This run uses the ASAP7 PDK with modified .lib files. The gates' delay, capacitance and power values were changed, so the results differ from those of the original ASAP7. The other PDK files (.lef, .gds, wire RC) are unchanged.

--- config.mk ---
export PLATFORM = asap7
export DESIGN_NAME = if_id_fetch_queue_flat
export DESIGN_NICKNAME = d
export VERILOG_FILES = /design/src/rtl/if_id_fetch_queue_pkg.sv /design/src/rtl/if_id_fetch_queue_if.sv /design/src/rtl/if_id_fetch_queue_storage.sv /design/src/rtl/if_id_fetch_queue.sv /design/src/flat_wrapper.sv
export SDC_FILE = /design/constraint.sdc
export NUM_CORES = 1
export LEC_CHECK = 0
export BUFFER_PORTS_ARGS = -buffer_cell BUFx2_ASAP7_75t_R
export CAP_MARGIN = 5
export CORE_AREA = 1.2 1.2 26 21.3
export CORNER = TC
export DETAILED_ROUTE_END_ITERATION = 12
export DIE_AREA = 0 0 27.2 22.5
export GPL_ROUTABILITY_DRIVEN = 0
export PLACE_DENSITY = 0.66
export SLEW_MARGIN = 20
export SYNTH_ARGS = -nofsm -noshare
export SYNTH_HDL_FRONTEND = slang
export SYNTH_SLANG_ARGS = --single-unit
export TC_NLDM_LIB_FILES = /design/modified/asap7sc7p5t_AO_RVT_TT_nldm_211120.lib /design/modified/asap7sc7p5t_INVBUF_RVT_TT_nldm_220122.lib /design/modified/asap7sc7p5t_OA_RVT_TT_nldm_211120.lib /design/modified/asap7sc7p5t_SIMPLE_RVT_TT_nldm_211120.lib /design/modified/asap7sc7p5t_SEQ_RVT_TT_nldm_220123.lib
--- constraint.sdc ---
# times in ps, capacitances in fF
create_clock -name clk -period 500 [get_ports clk]
set_clock_uncertainty 20 [all_clocks]
set_input_delay 100 -clock clk [delete_from_list [all_inputs] [get_ports clk]]
set_output_delay 100 -clock clk [all_outputs]
set_load 1 [all_outputs]
--- src/rtl/if_id_fetch_queue_pkg.sv ---
// Shared constants and helpers for the IF/ID fetch queue.
// FETCHQ_BYPASS_EN (optional) enables the empty-queue push-to-pop bypass.
package if_id_fetch_queue_pkg;

  localparam int ADDRESS_LEN  = 32;
  localparam int FETCHQ_DEPTH = 4;

  function automatic bit depth_ok(input int n);
    return (n >= 2) && ((n & (n - 1)) == 0);
  endfunction

endpackage

--- src/rtl/if_id_fetch_queue_if.sv ---
// Fetch-to-decode handshake bundle: push side from fetch, pop side to decode.
// master = the fetch/decode environment, slave = the queue.
interface if_id_fetch_queue_if #(
  parameter int WIDTH = if_id_fetch_queue_pkg::ADDRESS_LEN
);
  logic             push_valid;
  logic [WIDTH-1:0] push_pc;
  logic [WIDTH-1:0] push_instr;
  logic             push_ready;
  logic             pop_valid;
  logic             pop_ready;
  logic [WIDTH-1:0] pop_pc;
  logic [WIDTH-1:0] pop_instr;

  modport master (
    output push_valid, push_pc, push_instr, pop_ready,
    input  push_ready, pop_valid, pop_pc, pop_instr
  );

  modport slave (
    input  push_valid, push_pc, push_instr, pop_ready,
    output push_ready, pop_valid, pop_pc, pop_instr
  );
endinterface

--- src/rtl/if_id_fetch_queue_storage.sv ---
// Entry storage for the fetch queue: one write port, one asynchronous read port.
// Contents are never reset; validity is tracked by the queue's count.
module fetchq_storage #(
  parameter int DEPTH = 4,
  parameter int DW    = 64
) (
  input  logic                     clk,
  input  logic                     wr_en,
  input  logic [$clog2(DEPTH)-1:0] wr_addr,
  input  logic [DW-1:0]            wr_data,
  input  logic [$clog2(DEPTH)-1:0] rd_addr,
  output logic [DW-1:0]            rd_data
);

  logic [DW-1:0] mem_q [DEPTH];

  always_ff @(posedge clk) begin
    if (wr_en) mem_q[wr_addr] <= wr_data;
  end

  assign rd_data = mem_q[rd_addr];

endmodule

--- src/rtl/if_id_fetch_queue.sv ---
// IF/ID instruction queue: buffers {pc, instr} pairs from fetch, presents them in order to decode.
// Define FETCHQ_BYPASS_EN for a 0-cycle path from push to pop when the queue is empty.
module if_id_fetch_queue
  import if_id_fetch_queue_pkg::*;
#(
  parameter int DEPTH = FETCHQ_DEPTH,
  parameter int WIDTH = ADDRESS_LEN
) (
  input  logic                       clk,
  input  logic                       rst,
  input  logic                       flush,
  if_id_fetch_queue_if.slave         fq,
  output logic [$clog2(DEPTH+1)-1:0] count
);

  localparam int PW = $clog2(DEPTH);
  localparam int CW = $clog2(DEPTH + 1);
  localparam logic [CW-1:0] FULL = CW'(DEPTH);

  if (!depth_ok(DEPTH)) begin : g_depth_check
    $error("if_id_fetch_queue: DEPTH must be a power of 2 and >= 2");
  end

  logic [PW-1:0]      wr_ptr_q, wr_ptr_d;
  logic [PW-1:0]      rd_ptr_q, rd_ptr_d;
  logic [CW-1:0]      count_q,  count_d;
  logic [2*WIDTH-1:0] rd_data;
  logic               q_valid;
  logic               push_fire;
  logic               pop_fire;
  logic               bypass_hit;
  logic               bypass_take;
  logic               wr_en;

  fetchq_storage #(
    .DEPTH (DEPTH),
    .DW    (2 * WIDTH)
  ) u_storage (
    .clk     (clk),
    .wr_en   (wr_en),
    .wr_addr (wr_ptr_q),
    .wr_data ({fq.push_pc, fq.push_instr}),
    .rd_addr (rd_ptr_q),
    .rd_data (rd_data)
  );

  always_comb begin
    q_valid    = (count_q != '0);
    bypass_hit = 1'b0;
`ifdef FETCHQ_BYPASS_EN
    bypass_hit = (count_q == '0) & fq.push_valid & ~flush;
`endif

    fq.push_ready = (count_q != FULL);
    fq.pop_valid  = q_valid | bypass_hit;
    if (bypass_hit) begin
      fq.pop_pc    = fq.push_pc;
      fq.pop_instr = fq.push_instr;
    end else if (q_valid) begin
      fq.pop_pc    = rd_data[2*WIDTH-1:WIDTH];
      fq.pop_instr = rd_data[WIDTH-1:0];
    end else begin
      fq.pop_pc    = '0;
      fq.pop_instr = '0;
    end

    push_fire   = fq.push_valid & fq.push_ready;
    pop_fire    = fq.pop_valid & fq.pop_ready;
    // A bypassed entry consumed in the same cycle never touches storage.
    bypass_take = bypass_hit & fq.pop_ready;
    wr_en       = push_fire & ~flush & ~bypass_take;

    wr_ptr_d = wr_ptr_q;
    rd_ptr_d = rd_ptr_q;
    count_d  = count_q;
    if (flush) begin
      wr_ptr_d = '0;
      rd_ptr_d = '0;
      count_d  = '0;
    end else if (!bypass_take) begin
      if (wr_en)    wr_ptr_d = wr_ptr_q + PW'(1);
      if (pop_fire) rd_ptr_d = rd_ptr_q + PW'(1);
      case ({wr_en, pop_fire})
        2'b10:   count_d = count_q + CW'(1);
        2'b01:   count_d = count_q - CW'(1);
        default: count_d = count_q;
      endcase
    end
  end

  always_ff @(posedge clk or negedge rst) begin
    if (!rst) begin
      wr_ptr_q <= '0;
      rd_ptr_q <= '0;
      count_q  <= '0;
    end else begin
      wr_ptr_q <= wr_ptr_d;
      rd_ptr_q <= rd_ptr_d;
      count_q  <= count_d;
    end
  end

  assign count = count_q;

endmodule
--- src/flat_wrapper.sv ---
// flat-port wrapper written by rule: the top's interface ports become plain ports
module if_id_fetch_queue_flat import if_id_fetch_queue_pkg::*;
#(
  parameter int DEPTH = FETCHQ_DEPTH,
  parameter int WIDTH = ADDRESS_LEN
)
  (clk, rst, flush, count, fq_push_valid, fq_push_pc, fq_push_instr, fq_pop_ready, fq_push_ready, fq_pop_valid, fq_pop_pc, fq_pop_instr);
  if_id_fetch_queue_if #(.WIDTH(WIDTH)) fq_i ();
  input  logic clk;
  input  logic rst;
  input  logic flush;
  output logic [$clog2(DEPTH+1)-1:0] count;
  input wire logic [$bits(fq_i.push_valid)-1:0] fq_push_valid;
  input wire logic [$bits(fq_i.push_pc)-1:0] fq_push_pc;
  input wire logic [$bits(fq_i.push_instr)-1:0] fq_push_instr;
  input wire logic [$bits(fq_i.pop_ready)-1:0] fq_pop_ready;
  output wire logic [$bits(fq_i.push_ready)-1:0] fq_push_ready;
  output wire logic [$bits(fq_i.pop_valid)-1:0] fq_pop_valid;
  output wire logic [$bits(fq_i.pop_pc)-1:0] fq_pop_pc;
  output wire logic [$bits(fq_i.pop_instr)-1:0] fq_pop_instr;
  assign fq_i.push_valid = fq_push_valid;
  assign fq_i.push_pc = fq_push_pc;
  assign fq_i.push_instr = fq_push_instr;
  assign fq_i.pop_ready = fq_pop_ready;
  assign fq_push_ready = fq_i.push_ready;
  assign fq_pop_valid = fq_i.pop_valid;
  assign fq_pop_pc = fq_i.pop_pc;
  assign fq_pop_instr = fq_i.pop_instr;
  if_id_fetch_queue #(.DEPTH(DEPTH), .WIDTH(WIDTH)) u_core (.clk(clk), .rst(rst), .flush(flush), .fq(fq_i), .count(count));
endmodule
--- asap7_excerpts/config.mk ---
# Excerpt of asap7/config.mk
# The design's config.mk overrides what is set with ?=.
export DONT_USE_CELLS          = *x1p*_ASAP7* *xp*_ASAP7*
export DONT_USE_CELLS          += SDF* ICG*
export IO_PLACER_H             ?= M4
export IO_PLACER_V             ?= M5
export MIN_ROUTING_LAYER       ?= M2
export MIN_CLK_ROUTING_LAYER   ?= M4
export MAX_ROUTING_LAYER       ?= M7
--- asap7_excerpts/tech.lef ---
# Excerpt of asap7/lef/asap7_tech_1x_201209.lef
LAYER M1
  TYPE ROUTING ;
  DIRECTION VERTICAL ;
  PITCH 0.036 ;
  WIDTH 0.018 ;
END M1
LAYER M2
  TYPE ROUTING ;
  DIRECTION HORIZONTAL ;
  WIDTH 0.018 ;
  PITCH 0.045 0.036 ;
END M2
LAYER M3
  TYPE ROUTING ;
  DIRECTION VERTICAL ;
  PITCH 0.036 ;
  WIDTH 0.018 ;
END M3
LAYER M4
  TYPE ROUTING ;
  DIRECTION HORIZONTAL ;
  PITCH 0.048 ;
  WIDTH 0.024 ;
END M4
LAYER M5
  TYPE ROUTING ;
  DIRECTION VERTICAL ;
  PITCH 0.048 ;
  WIDTH 0.024 ;
END M5
LAYER M6
  TYPE ROUTING ;
  DIRECTION HORIZONTAL ;
  PITCH 0.064 ;
  WIDTH 0.032 ;
END M6
LAYER M7
  TYPE ROUTING ;
  DIRECTION VERTICAL ;
  PITCH 0.064 ;
  WIDTH 0.032 ;
  TYPE ROUTING ;
  DIRECTION VERTICAL ;
END M7
# Excerpt of asap7/lef/asap7sc7p5t_28_R_1x_220121a.lef
SITE asap7sc7p5t
  CLASS CORE ;
  SIZE 0.054 BY 0.270 ;
END asap7sc7p5t
--- asap7_excerpts/setRC.tcl ---
# Excerpt of asap7/setRC.tcl
# Resistance in kohm and capacitance in fF, per um of wire. Final timing uses extracted values instead.
set_layer_rc -layer M2 -resistance 4.62311E-02 -capacitance 1.84542E-01
set_layer_rc -layer M3 -resistance 3.63251E-02 -capacitance 1.53955E-01
set_layer_rc -layer M4 -resistance 2.03083E-02 -capacitance 1.89434E-01
set_layer_rc -layer M5 -resistance 1.93005E-02 -capacitance 1.71593E-01
set_layer_rc -layer M6 -resistance 1.18619E-02 -capacitance 1.76146E-01
set_layer_rc -layer M7 -resistance 1.25311E-02 -capacitance 1.47030E-01
set_wire_rc -signal -resistance 3.23151E-02 -capacitance 1.73323E-01
set_wire_rc -clock -resistance 5.13971E-02 -capacitance 1.44549E-01
--- asap7_excerpts/modified/cells.lib ---
/* modified .lib (not the original values) */
/* An excerpt, not the whole library; the values are the modified ones that the flow read. Cells:
   for some kinds of gate, the type with the most instances after synthesis. Some cells of the worst
   setup path after layout are included. Delay tables are given for some arcs of that path, cut to
   the rows and columns near its slews and loads. Of an arc's conditions, only those that set its
   delay on the path are kept. The other tables are samples, cut to their first index points. All
   files have the units and conditions of the first. Other cells, attributes and tables are omitted.
   */
/* /design/modified/asap7sc7p5t_AO_RVT_TT_nldm_211120.lib (modified) */
library (asap7sc7p5t_AO_RVT_TT_nldm_211120) {
  delay_model : table_lookup;
  capacitive_load_unit (1,ff);
  leakage_power_unit : "1pW";
  time_unit : "1ps";
  voltage_unit : "1V";
  nom_voltage : 0.7;
  lu_table_template (delay_template_7x7_x1) {
    variable_1 : input_net_transition;
    variable_2 : total_output_net_capacitance;
  }
  cell (AO21x1_ASAP7_75t_R) {
    area : 0.08748;
    leakage_power () {
      value : 132.253;
    }
    pin (Y) {
      direction : output;
      function : "(A1 * A2) + (B)";
      max_capacitance : 46.08;
      timing () {
        related_pin : "A1";
        timing_sense : positive_unate;
        timing_type : combinational;
        cell_rise (delay_template_7x7_x1) {
          index_1 ("5, 10, 20");
          index_2 ("0.72, 1.44");
          values ( \
            "18.5114, 22.1447", \
            "19.7414, 23.3729", \
            "22.0008, 25.6362" \
          );
        }
      }
    }
    pin (A1) {
      direction : input;
      capacitance : 0.400338;
      rise_capacitance : 0.400338;
      fall_capacitance : 0.394185;
    }
    pin (A2) {
      direction : input;
      capacitance : 0.410414;
      rise_capacitance : 0.410414;
      fall_capacitance : 0.410119;
    }
    pin (B) {
      direction : input;
      capacitance : 0.410931;
      rise_capacitance : 0.406447;
      fall_capacitance : 0.410931;
    }
  }
}
/* /design/modified/asap7sc7p5t_INVBUF_RVT_TT_nldm_220122.lib (modified) */
library (asap7sc7p5t_INVBUF_RVT_TT_nldm_211120) {
  lu_table_template (delay_template_7x7_x1) {
    variable_1 : input_net_transition;
    variable_2 : total_output_net_capacitance;
  }
  cell (BUFx2_ASAP7_75t_R) {
    area : 0.0729;
    leakage_power () {
      value : 156.89;
    }
    pin (Y) {
      direction : output;
      function : "A";
      max_capacitance : 92.16;
    }
    pin (A) {
      direction : input;
      capacitance : 0.400709;
      rise_capacitance : 0.400709;
      fall_capacitance : 0.400672;
    }
  }
  cell (BUFx4_ASAP7_75t_R) {
    area : 0.10206;
    pin (Y) {
      direction : output;
      function : "A";
      max_capacitance : 184.32;
      timing () {
        related_pin : "A";
        timing_sense : positive_unate;
        timing_type : combinational;
        cell_fall (delay_template_7x7_x1) {
          index_1 ("20, 40, 80");
          index_2 ("46.08, 92.16");
          values ( \
            "85.3942, 131.053", \
            "94.2134, 139.641", \
            "109.596, 155.16" \
          );
        }
      }
    }
    pin (A) {
      direction : input;
      capacitance : 0.404063;
      rise_capacitance : 0.404063;
      fall_capacitance : 0.403946;
    }
  }
  cell (INVx1_ASAP7_75t_R) {
    area : 0.04374;
    leakage_power () {
      value : 42.4618;
    }
    pin (Y) {
      direction : output;
      function : "!A";
      max_capacitance : 46.08;
      timing () {
        related_pin : "A";
        timing_sense : negative_unate;
        timing_type : combinational;
        cell_rise (delay_template_7x7_x1) {
          index_1 ("5, 10, 20");
          index_2 ("0.72, 1.44, 2.88");
          values ( \
            "5.66386, 8.06982, 12.7719", \
            "7.13348, 9.52504, 14.1966", \
            "9.50642, 12.5203, 17.355" \
          );
        }
      }
    }
    pin (A) {
      direction : input;
      capacitance : 0.607529;
      rise_capacitance : 0.607529;
      fall_capacitance : 0.607254;
    }
  }
}
/* /design/modified/asap7sc7p5t_OA_RVT_TT_nldm_211120.lib (modified) */
library (asap7sc7p5t_OA_RVT_TT_nldm_211120) {
  lu_table_template (delay_template_7x7_x1) {
    variable_1 : input_net_transition;
    variable_2 : total_output_net_capacitance;
  }
  power_lut_template (power_template_7x7_x1) {
    variable_1 : input_transition_time;
    variable_2 : total_output_net_capacitance;
  }
  cell (OA211x2_ASAP7_75t_R) {
    area : 0.11664;
    pin (Y) {
      direction : output;
      function : "(A1 * B * C) + (A2 * B * C)";
      max_capacitance : 92.16;
      timing () {
        related_pin : "B";
        timing_sense : positive_unate;
        timing_type : combinational;
        when : "(A1 * !A2 * C)";
        cell_rise (delay_template_7x7_x1) {
          index_1 ("10, 20, 40, 80");
          index_2 ("1.44, 2.88");
          values ( \
            "23.9357, 27.4564", \
            "25.9687, 29.4877", \
            "29.9839, 33.4381", \
            "35.6374, 39.2667" \
          );
        }
      }
    }
    pin (A1) {
      direction : input;
      capacitance : 0.527139;
      rise_capacitance : 0.521773;
      fall_capacitance : 0.527139;
    }
    pin (A2) {
      direction : input;
      capacitance : 0.558261;
      rise_capacitance : 0.557983;
      fall_capacitance : 0.558261;
    }
    pin (B) {
      direction : input;
      capacitance : 0.425317;
      rise_capacitance : 0.425317;
      fall_capacitance : 0.418553;
    }
    pin (C) {
      direction : input;
      capacitance : 0.43681;
      rise_capacitance : 0.43681;
      fall_capacitance : 0.427524;
    }
  }
  cell (OA21x2_ASAP7_75t_R) {
    area : 0.10206;
    leakage_power () {
      value : 248.951;
    }
    pin (Y) {
      direction : output;
      function : "(A1 * B) + (A2 * B)";
      max_capacitance : 92.16;
      internal_power () {
        related_pin : "B";
        when : "(!A1 * A2)";
        rise_power (power_template_7x7_x1) {
          index_1 ("5, 10, 20");
          index_2 ("1.44, 2.88");
          values ( \
            "0.108128, 0.113353", \
            "0.105823, 0.110891", \
            "0.103218, 0.105564" \
          );
        }
      }
    }
    pin (A1) {
      direction : input;
      capacitance : 0.599059;
      rise_capacitance : 0.590917;
      fall_capacitance : 0.599059;
    }
    pin (A2) {
      direction : input;
      capacitance : 0.631682;
      rise_capacitance : 0.630638;
      fall_capacitance : 0.631682;
    }
    pin (B) {
      direction : input;
      capacitance : 0.618466;
      rise_capacitance : 0.618466;
      fall_capacitance : 0.61032;
    }
  }
}
/* /design/modified/asap7sc7p5t_SIMPLE_RVT_TT_nldm_211120.lib (modified) */
library (asap7sc7p5t_SIMPLE_RVT_TT_nldm_211120) {
  lu_table_template (delay_template_7x7_x1) {
    variable_1 : input_net_transition;
    variable_2 : total_output_net_capacitance;
  }
  power_lut_template (power_template_7x7_x1) {
    variable_1 : input_transition_time;
    variable_2 : total_output_net_capacitance;
  }
  cell (AND3x1_ASAP7_75t_R) {
    area : 0.08748;
    leakage_power () {
      value : 135.018;
    }
    pin (Y) {
      direction : output;
      function : "(A * B * C)";
      max_capacitance : 46.08;
      timing () {
        related_pin : "A";
        timing_sense : positive_unate;
        timing_type : combinational;
        cell_rise (delay_template_7x7_x1) {
          index_1 ("5, 10, 20");
          index_2 ("0.72, 1.44, 2.88");
          values ( \
            "15.9893, 18.7505, 23.4726", \
            "16.9353, 19.731, 24.3988", \
            "19.0275, 21.7428, 26.4567" \
          );
        }
      }
    }
    pin (A) {
      direction : input;
      capacitance : 0.53078;
      rise_capacitance : 0.530192;
      fall_capacitance : 0.53078;
    }
    pin (B) {
      direction : input;
      capacitance : 0.497714;
      rise_capacitance : 0.497714;
      fall_capacitance : 0.486991;
    }
    pin (C) {
      direction : input;
      capacitance : 0.497061;
      rise_capacitance : 0.497061;
      fall_capacitance : 0.485349;
    }
  }
  cell (NAND2x1_ASAP7_75t_R) {
    area : 0.08748;
    leakage_power () {
      value : 141.415;
    }
    pin (Y) {
      direction : output;
      function : "(!A) + (!B)";
      max_capacitance : 46.08;
      timing () {
        related_pin : "A";
        timing_sense : negative_unate;
        timing_type : combinational;
        cell_rise (delay_template_7x7_x1) {
          index_1 ("40, 80, 160");
          index_2 ("0.72, 1.44, 2.88");
          values ( \
            "18.7717, 22.2819, 28.2878", \
            "25.6883, 30.6658, 38.6778", \
            "35.5812, 42.3745, 53.3006" \
          );
        }
      }
    }
    pin (A) {
      direction : input;
      capacitance : 0.792146;
      rise_capacitance : 0.792146;
      fall_capacitance : 0.763177;
    }
    pin (B) {
      direction : input;
      capacitance : 0.792265;
      rise_capacitance : 0.791074;
      fall_capacitance : 0.792265;
    }
  }
  cell (NOR2x2_ASAP7_75t_R) {
    area : 0.1458;
    leakage_power () {
      value : 154.278;
    }
    pin (Y) {
      direction : output;
      function : "(!A * !B)";
      max_capacitance : 92.16;
      timing () {
        related_pin : "A";
        timing_sense : negative_unate;
        timing_type : combinational;
        cell_rise (delay_template_7x7_x1) {
          index_1 ("5, 10, 20");
          index_2 ("1.44, 2.88");
          values ( \
            "10.1787, 13.3005", \
            "11.8065, 14.9485", \
            "14.374, 17.8835" \
          );
        }
      }
    }
    pin (A) {
      direction : input;
      capacitance : 1.40948;
      rise_capacitance : 1.35973;
      fall_capacitance : 1.40948;
    }
    pin (B) {
      direction : input;
      capacitance : 1.49711;
      rise_capacitance : 1.49711;
      fall_capacitance : 1.49177;
    }
  }
  cell (OR3x1_ASAP7_75t_R) {
    area : 0.08748;
    leakage_power () {
      value : 81.9928;
    }
    pin (Y) {
      direction : output;
      function : "(A) + (B) + (C)";
      max_capacitance : 46.08;
      timing () {
        related_pin : "A";
        timing_sense : positive_unate;
        timing_type : combinational;
        cell_rise (delay_template_7x7_x1) {
          index_1 ("5, 10");
          index_2 ("0.72, 1.44");
          values ( \
            "12.1073, 14.8921", \
            "13.6322, 16.4118" \
          );
        }
      }
      internal_power () {
        related_pin : "C";
        rise_power (power_template_7x7_x1) {
          index_1 ("5, 10, 20");
          index_2 ("0.72, 1.44, 2.88");
          values ( \
            "0.0540951, 0.0563584, 0.0583111", \
            "0.0521006, 0.0543218, 0.0566289", \
            "0.0500246, 0.0517615, 0.0536596" \
          );
        }
      }
    }
    pin (A) {
      direction : input;
      capacitance : 0.63883;
      rise_capacitance : 0.63883;
      fall_capacitance : 0.636565;
    }
    pin (B) {
      direction : input;
      capacitance : 0.597307;
      rise_capacitance : 0.585082;
      fall_capacitance : 0.597307;
    }
    pin (C) {
      direction : input;
      capacitance : 0.597616;
      rise_capacitance : 0.584251;
      fall_capacitance : 0.597616;
    }
  }
  cell (TIEHIx1_ASAP7_75t_R) {
    area : 0.04374;
    leakage_power () {
      value : 1.0785;
    }
    pin (H) {
      direction : output;
      function : "1";
    }
  }
  cell (XNOR2x2_ASAP7_75t_R) {
    area : 0.16038;
    leakage_power () {
      value : 276.748;
    }
    pin (Y) {
      direction : output;
      function : "(A * B) + (!A * !B)";
      max_capacitance : 92.16;
      timing () {
        related_pin : "A";
        timing_sense : positive_unate;
        timing_type : combinational;
        when : "B";
        cell_rise (delay_template_7x7_x1) {
          index_1 ("5, 10, 20");
          index_2 ("1.44, 2.88, 5.76");
          values ( \
            "23.4613, 27.4207, 34.2203", \
            "24.6983, 28.6572, 35.4582", \
            "27.1069, 31.0527, 37.8284" \
          );
        }
      }
    }
    pin (A) {
      direction : input;
      capacitance : 1.01156;
      rise_capacitance : 1.00713;
      fall_capacitance : 1.01156;
    }
    pin (B) {
      direction : input;
      capacitance : 0.977962;
      rise_capacitance : 0.977962;
      fall_capacitance : 0.869201;
    }
  }
}
/* /design/modified/asap7sc7p5t_SEQ_RVT_TT_nldm_220123.lib (modified) */
library (asap7sc7p5t_SEQ_RVT_TT_nldm_220123) {
  lu_table_template (delay_template_7x7) {
    variable_1 : input_net_transition;
    variable_2 : total_output_net_capacitance;
  }
  power_lut_template (passive_power_template_7x1) {
    variable_1 : input_transition_time;
  }
  cell (DFFASRHQNx1_ASAP7_75t_R) {
    area : 0.37908;
    pin (QN) {
      direction : output;
      function : "IQN";
      max_capacitance : 46.08;
      timing () {
        related_pin : "CLK";
        timing_sense : non_unate;
        timing_type : rising_edge;
        cell_fall (delay_template_7x7) {
          index_1 ("5, 10, 20, 40");
          index_2 ("2.88, 5.76");
          values ( \
            "43.6905, 52.4194", \
            "44.8145, 53.5434", \
            "46.999, 55.7295", \
            "50.683, 59.4161" \
          );
        }
      }
    }
    pin (CLK) {
      direction : input;
      capacitance : 0.384206;
      rise_capacitance : 0.384206;
      fall_capacitance : 0.38271;
    }
    pin (D) {
      direction : input;
      capacitance : 0.466194;
      rise_capacitance : 0.466194;
      fall_capacitance : 0.463767;
    }
    pin (RESETN) {
      direction : input;
      capacitance : 0.614026;
      rise_capacitance : 0.614026;
      fall_capacitance : 0.611979;
    }
    pin (SETN) {
      direction : input;
      capacitance : 0.895944;
      rise_capacitance : 0.894109;
      fall_capacitance : 0.895944;
    }
    ff (IQN,IQNN) {
      clear : "!SETN";
      clocked_on : "CLK";
      next_state : "!D";
      preset : "!RESETN";
    }
  }
  cell (DFFHQNx1_ASAP7_75t_R) {
    area : 0.2916;
    leakage_power () {
      value : 333.119;
    }
    pin (QN) {
      direction : output;
      function : "IQN";
      max_capacitance : 46.08;
    }
    pin (CLK) {
      direction : input;
      capacitance : 0.394031;
      rise_capacitance : 0.393808;
      fall_capacitance : 0.394031;
      internal_power () {
        when : "(!D * !QN)";
        fall_power (passive_power_template_7x1) {
          index_1 ("5, 10");
          values ( \
            "0.52793, 0.524773" \
          );
        }
      }
    }
    pin (D) {
      direction : input;
      capacitance : 0.463822;
      rise_capacitance : 0.463822;
      fall_capacitance : 0.461236;
    }
    ff (IQN,IQNN) {
      clocked_on : "CLK";
      next_state : "!D";
    }
  }
}
# results with the modified .lib
== Word-level counts from Yosys, hierarchy flattened ==
Memories as Yosys holds them, arrays and structs flattened.
Index checks and enable logic that the tools add are counted.

* Register bits after elaboration: 7
* Bits in writable memories: 256
* Input port bits: 69
* Logic and storage cells: 29
* Memories kept: 1

{| class="wikitable"
|+ Memory list
! name !! depth !! width !! rd ports !! clocked after memory_dff !! write ports !! line !! source
|-
| u_core.u_storage.mem_q || 4 || 64 || 1 || 0 || 1 || if_id_fetch_queue_storage.sv:15 || <nowiki>logic [DW-1:0] mem_q [DEPTH];</nowiki>
|}

* Add/subtract/negate cells: 4
* Equal/unequal tests: 3
* Mux-type cells: 10
* Bitwise operators: 4
* Reductions and logical operators: 4

{| class="wikitable"
|+ Operator list
! operator !! number
|-
| 32-bit 2-to-1 mux || 2
|-
| 2-bit 2-to-1 mux || 4
|-
| 3-bit case mux with 2 select lines || 1
|-
| 3-bit nonzero test || 2
|-
| 2-bit by 1-bit adder with 2-bit output (second input constant) || 2
|-
| 2-bit nonzero test || 2
|-
| 3-bit by 1-bit adder with 3-bit output (second input constant) || 1
|-
| 1-bit bitwise AND || 3
|-
| 3-bit 2-to-1 mux || 1
|-
| 3-bit != test (second input constant) || 1
|-
| 3-bit by 1-bit subtractor with 3-bit output (second input constant) || 1
|-
| 2-bit by 1-bit == test with 1-bit output (second input constant) || 1
|-
| 2-bit == test (second input constant) || 1
|-
| 1-bit 2-to-1 mux || 2
|-
| 1-bit inverter || 1
|}

== Longest topological paths before layout ==
* Depth after elaboration: 6
* Gate-level depth with buffers: 8
* Mapped depth without buffers: 4

== Modules after synthesis ==
Synthesis repeated with hierarchy kept, for this count alone.

* Cells, all modules: 1742
* Area total of the unflattened synthesis: 210.491 um^2

{| class="wikitable"
|+ Modules (own cells, without submodules)
! module !! instances !! cells each !! area an instance (um^2) !! sequential area each (um^2)
|-
| fetchq_storage || 1 || 1613 || 196.495 || 74.650
|-
| if_id_fetch_queue || 1 || 129 || 13.997 || 2.654
|}

== Worst setup path after synthesis ==
No wires, ideal clock.

* Path type: reg2out
* Start point: register u_core.count_q[2] (netlist: u_core.count[2])
* End point: output fq_pop_pc[11]
* Data arrival time: 188.9 ps
* Path slack: 191.1 ps
* Cell stages (with the launch flop): 6
* Cell sequence: DFFASRHQNx1 > BUFx4f > NAND3x1 > BUFx2 > BUFx2 > OA21x2

* Longest elaborated chain between the ends: 2

{| class="wikitable"
|+ RTL lines
! element !! line !! source
|-
| from (decl) || if_id_fetch_queue.sv:26 || <nowiki>logic [CW-1:0] count_q, count_d;</nowiki>
|-
| from (signal assigned) || if_id_fetch_queue.sv:99 || <nowiki>count_q <= count_d;</nowiki>
|-
| 3-bit nonzero test || if_id_fetch_queue.sv:48 || <nowiki>q_valid = (count_q != '0);</nowiki>
|-
| via fq_pop_valid || flat_wrapper.sv:18 || <nowiki>output wire logic [$bits(fq_i.pop_valid)-1:0] fq_pop_valid;</nowiki>
|-
| 32-bit 2-to-1 mux || if_id_fetch_queue.sv:59 || <nowiki>end else if (q_valid) begin</nowiki>
|-
| to (decl) || flat_wrapper.sv:19 || <nowiki>output wire logic [$bits(fq_i.pop_pc)-1:0] fq_pop_pc;</nowiki>
|}

The timed path passes the listed nets, and every way through them passes these cells.

== Final worst setup path ==
* Start point: register u_core.rd_ptr_q[0]
* End point: output fq_pop_pc[8]

* Longest elaborated chain between the ends: 2

{| class="wikitable"
|+ RTL lines
! element !! line !! source
|-
| from (decl) || if_id_fetch_queue.sv:25 || <nowiki>logic [PW-1:0] rd_ptr_q, rd_ptr_d;</nowiki>
|-
| from (signal assigned) || if_id_fetch_queue.sv:98 || <nowiki>rd_ptr_q <= rd_ptr_d;</nowiki>
|-
| memory read 4 x 64 bit || - ||
|-
| 32-bit 2-to-1 mux || if_id_fetch_queue.sv:59 ||
|}

No other way between the ends.

== Cells and area after synthesis, for the excerpt's cell types ==
{| class="wikitable"
|+ Cells by type
! cell type !! number !! area (um^2)
|-
| DFFHQNx1 || 256 || 74.650
|-
| INVx1 || 198 || 8.661
|-
| OA21x2 || 194 || 19.800
|-
| OR3x1 || 137 || 11.985
|-
| BUFx2 || 131 || 9.550
|-
| NAND2x1 || 130 || 11.372
|-
| OA211x2 || 129 || 15.047
|-
| AO21x1 || 129 || 11.285
|-
| AND3x1 || 70 || 6.124
|-
| DFFASRHQNx1 || 7 || 2.654
|-
| XNOR2x2 || 2 || 0.321
|-
| NOR2x2 || 2 || 0.292
|-
| TIEHIx1 || 1 || 0.044
|-
| types not in the excerpt (18) || 214 || 23.124
|-
| all cells || 1600 || 194.905
|}

== Worst setup path after layout, arc by arc ==
Loads are pin plus wire capacitance. Wire resistance can move a delay away from a plain table lookup.

* Path type: reg2out
* Launch clock arrival: 98.4 ps

{| class="wikitable"
|+ Arcs
! cell type !! timing arc !! edge in and out !! input wire delay (ps) !! input transition (ps) !! load capacitance (fF) !! arc delay (ps)
|-
| DFFASRHQNx1 || CLK to QN || rise to fall || 0.0 || 16.5 || 3.71 || 48.6
|-
| BUFx4 || A to Y || fall to fall || 0.2 || 29.2 || 50.69 || 78.4
|-
| NAND2x1 || A to Y || fall to rise || 30.2 || 155.7 || 0.55 || 33.5
|-
| OA211x2 || B to Y || rise to rise || 0.0 || 33.0 || 0.86 || 27.2
|-
| OA21x2 || A1 to Y || rise to rise || 0.1 || 14.0 || 0.41 || 18.1
|-
| BUFx2 || A to Y || rise to rise || 0.0 || 9.5 || 1.83 || 23.7
|}

* Data arrival time: 358.7 ps
* Data required time: 380.0 ps
* Path slack: 21.3 ps

# results with the modified .lib
==> results by group <==
Synth
  • Yosys top cell by area: DFFHQNx1
  • Cells after synthesis: 1600
  • Mapped Area: 195 µm²
  • YS warnings: 1
  • Synth unique cells: 31
  • Sequential share of the synthesized area: 39.7%
  • Seq cells post-synth: 263
  • Post-Syn Area per Cell: 0.122 µm²
  • Top cell type's share of synthesized area: 38.3%
  • Synth top area cells: DFFHQNx1 (38%), OA21x2 (10%), OA211x2 (7.7%)

Status
  • Run status: complete, no violations

Timing
  • Crit share post-route: 95.7%
  • Slew @ Worst Pin: 223 ps
  • Final Hold Fails: 0
  • Highest clock rate: 2090 MHz
  • Fin crit period: 479 ps
  • Max-slew headroom: 30.2%
  • Slew Limit Fails: 0
  • Setup ws final: 21.3 ps
  • RSZ-0062 raised after global routing: false
  • Final Setup Violations: 0
  • Post-route setup TNS: 0 ps

Layout
  • Diode count: 0
  • Commonest non-fill, non-tap cell in the layout: DFFHQNx1
  • Filler Cells Inserted: 2398
  • Reg area: 77.3 µm²
  • Most frequent cells in the layout: DFFHQNx1 (256), INVx1 (197), OA21x2 (194), BUFx2 (141), OR3x1 (137)
  • Share of layout cells above drive strength 1: 34.7%
  • Final #Nets: 1596
  • Area occupied by multi-input gates: 85.6 µm²
  • Synth-to-Final Area Change: 0.681%

Detailed routing
  • DR vias/cell: 7.82
  • Drt first pass iters: 4
  • ANT nets after route: 0
  • Avg WL per Cell: 2.51 µm
  • DRC: 0
  • Initial drt markers: 253
  • DR vias: 13200
  • Final wirelength: 4.22 mm

Worst setup path
  • Reg2Reg Setup Slack: 179 ps
  • Critical path class: flop to output port
  • Critical Path AT: 359 ps
  • Worst-path fanout max: 62
  • CP Capture Type: output port
  • CP Launch Type: flop
  • Worst EP required: 380 ps

GRT
  • Vias in the first global route: 12000
  • Gr ovfl total: 0
  • Largest net degree at the start of global routing: 93
  • GRT Total Usage: 8.12%
  • First-pass GRT wire length: 6.45 mm

Floorplan
  • Io pins: 138
  • Die width: 27.2 µm
  • Starting Density: 40.0%
  • Die area: 612 µm²
  • Cell row count: 73
  • Core Region: 487 µm²
  • Die height: 22.5 µm

CTS
  • Root Buffer: BUFx8
  • CTS Sinks: 263
  • Number of CTS-inserted buffers: 18
  • TritonCTS clock tree: done
  • Worst-case clock buffer depth: 3
  • Worst skew pair latency: 100 ps
  • Htree depth: 1
  • Worst-path clk slew: 17 ps

Place
  • Port Buffers: 137
  • Hpwl dp: 2.50 mm
  • DP Worst Slack: 111 ps

Power
  • Leak: 0.224 µW
  • Pwr Density: 9350 nW/µm²
  • VDD IR max: 3.51 mV
  • Power consumption: 1840 µW

Worst hold path
  • Hold/Removal Path Class: primary input to async pin

Job
  • Max-cap violations: 0
-- cell usage after synthesis (all sizes together) --
master / number
BUF: 263
DFFHQN: 256
INV: 202
OA21: 194
OR3: 137
NAND2: 130
AO21: 129
OA211: 129
AND3: 70
AOI21: 66
DFFASRHQN: 7
AND2: 3
NOR2: 3
XNOR2: 2
AO31: 1
AOI22: 1
NAND3: 1
NOR3: 1
OA31: 1
OA33: 1
OAI21: 1
TIEHI: 1
XOR2: 1
-- state kept, by name, summed over array words and instances (netlist names) --
register                flops
u_core.rd_ptr_q             2
u_core.wr_ptr_q             2
u_core.count                3
u_core.u_storage.mem_q    256
-- final cells by class --
type                            count  share of cell area, %
Clock buffer                       25                   3.17
Clock inverter                      5                  0.186
Inverter                          202                   4.58
Multi-Input combinational cell    871                   43.6
Sequential cell                   263                   39.4
Tap cell                          146                   2.17
Tie cell                            7                  0.156
Timing Repair Buffer              164                   6.71
-- cells by family after synthesis --
family | share of synthesized area [%]
buffers and inverters | 16.4
DFF | 39.7
and+or+nand+nor | 15.6
other | 0.0224
AOI/OAI and AO/OA | 28.1
xor gates and xnor gates | 0.247
-- what timing repair did --
action | in CTS | in global routing
setup buffers | 0 | 0
gates resized for setup | 0 | 2
setup endpoints to repair | 0 | 29
hold buffers | 1 | 0
endpoints found under the hold margin | 7 | 0
-- through the flow --
stage	utilization [%]	instances	cell area, µm²	hold slack (ps)
after global routing	40.3	1683	196	0.459
after CTS	40.2	1683	196	2.13
after floorplan	-	1606	195	27.0
final	40.3	1683	196	7.07
after detailed placement	38.9	1652	190	27.8
after global placement	38.9	1652	190	27.7
-- worst paths after layout --
kind	startpoint	endpoint	cells after the start
max in group asynchronous	rst	u_core.rd_ptr_q[0]	2
hold / removal	rst	u_core.count[0]	2
min in group clk	fq_push_pc[18]	u_core.u_storage.mem_q[1][50]	2
setup / recovery	u_core.rd_ptr_q[0]	fq_pop_pc[8]	5
setup reg to reg	u_core.count[2]	u_core.u_storage.mem_q[2][40]	5
hold reg to reg	u_core.u_storage.mem_q[3][50]	u_core.u_storage.mem_q[3][50]	2
-- critical path, cell delays in order, from the launching register on --
cell	delay, ps
DFFASRHQNx1	49
BUFx4	78
NAND2x1	34
OA211x2	27
OA21x2	18
BUFx2	24
-- power by group --
part	internal [µW]	total, µW	switching (µW)
clock network	218	413	196
registers	893	994	101
logic	194	428	233
total	1310	1840	530
-- metal layers --
metal	routed length, µm	track usage, %
M5	124	1.47
M4	399	2.27
M3	1950	15.8
M2	1750	20.0
M7	0	0
M6	0	0
No activity file was read; power rests on OpenSTA's default activity.
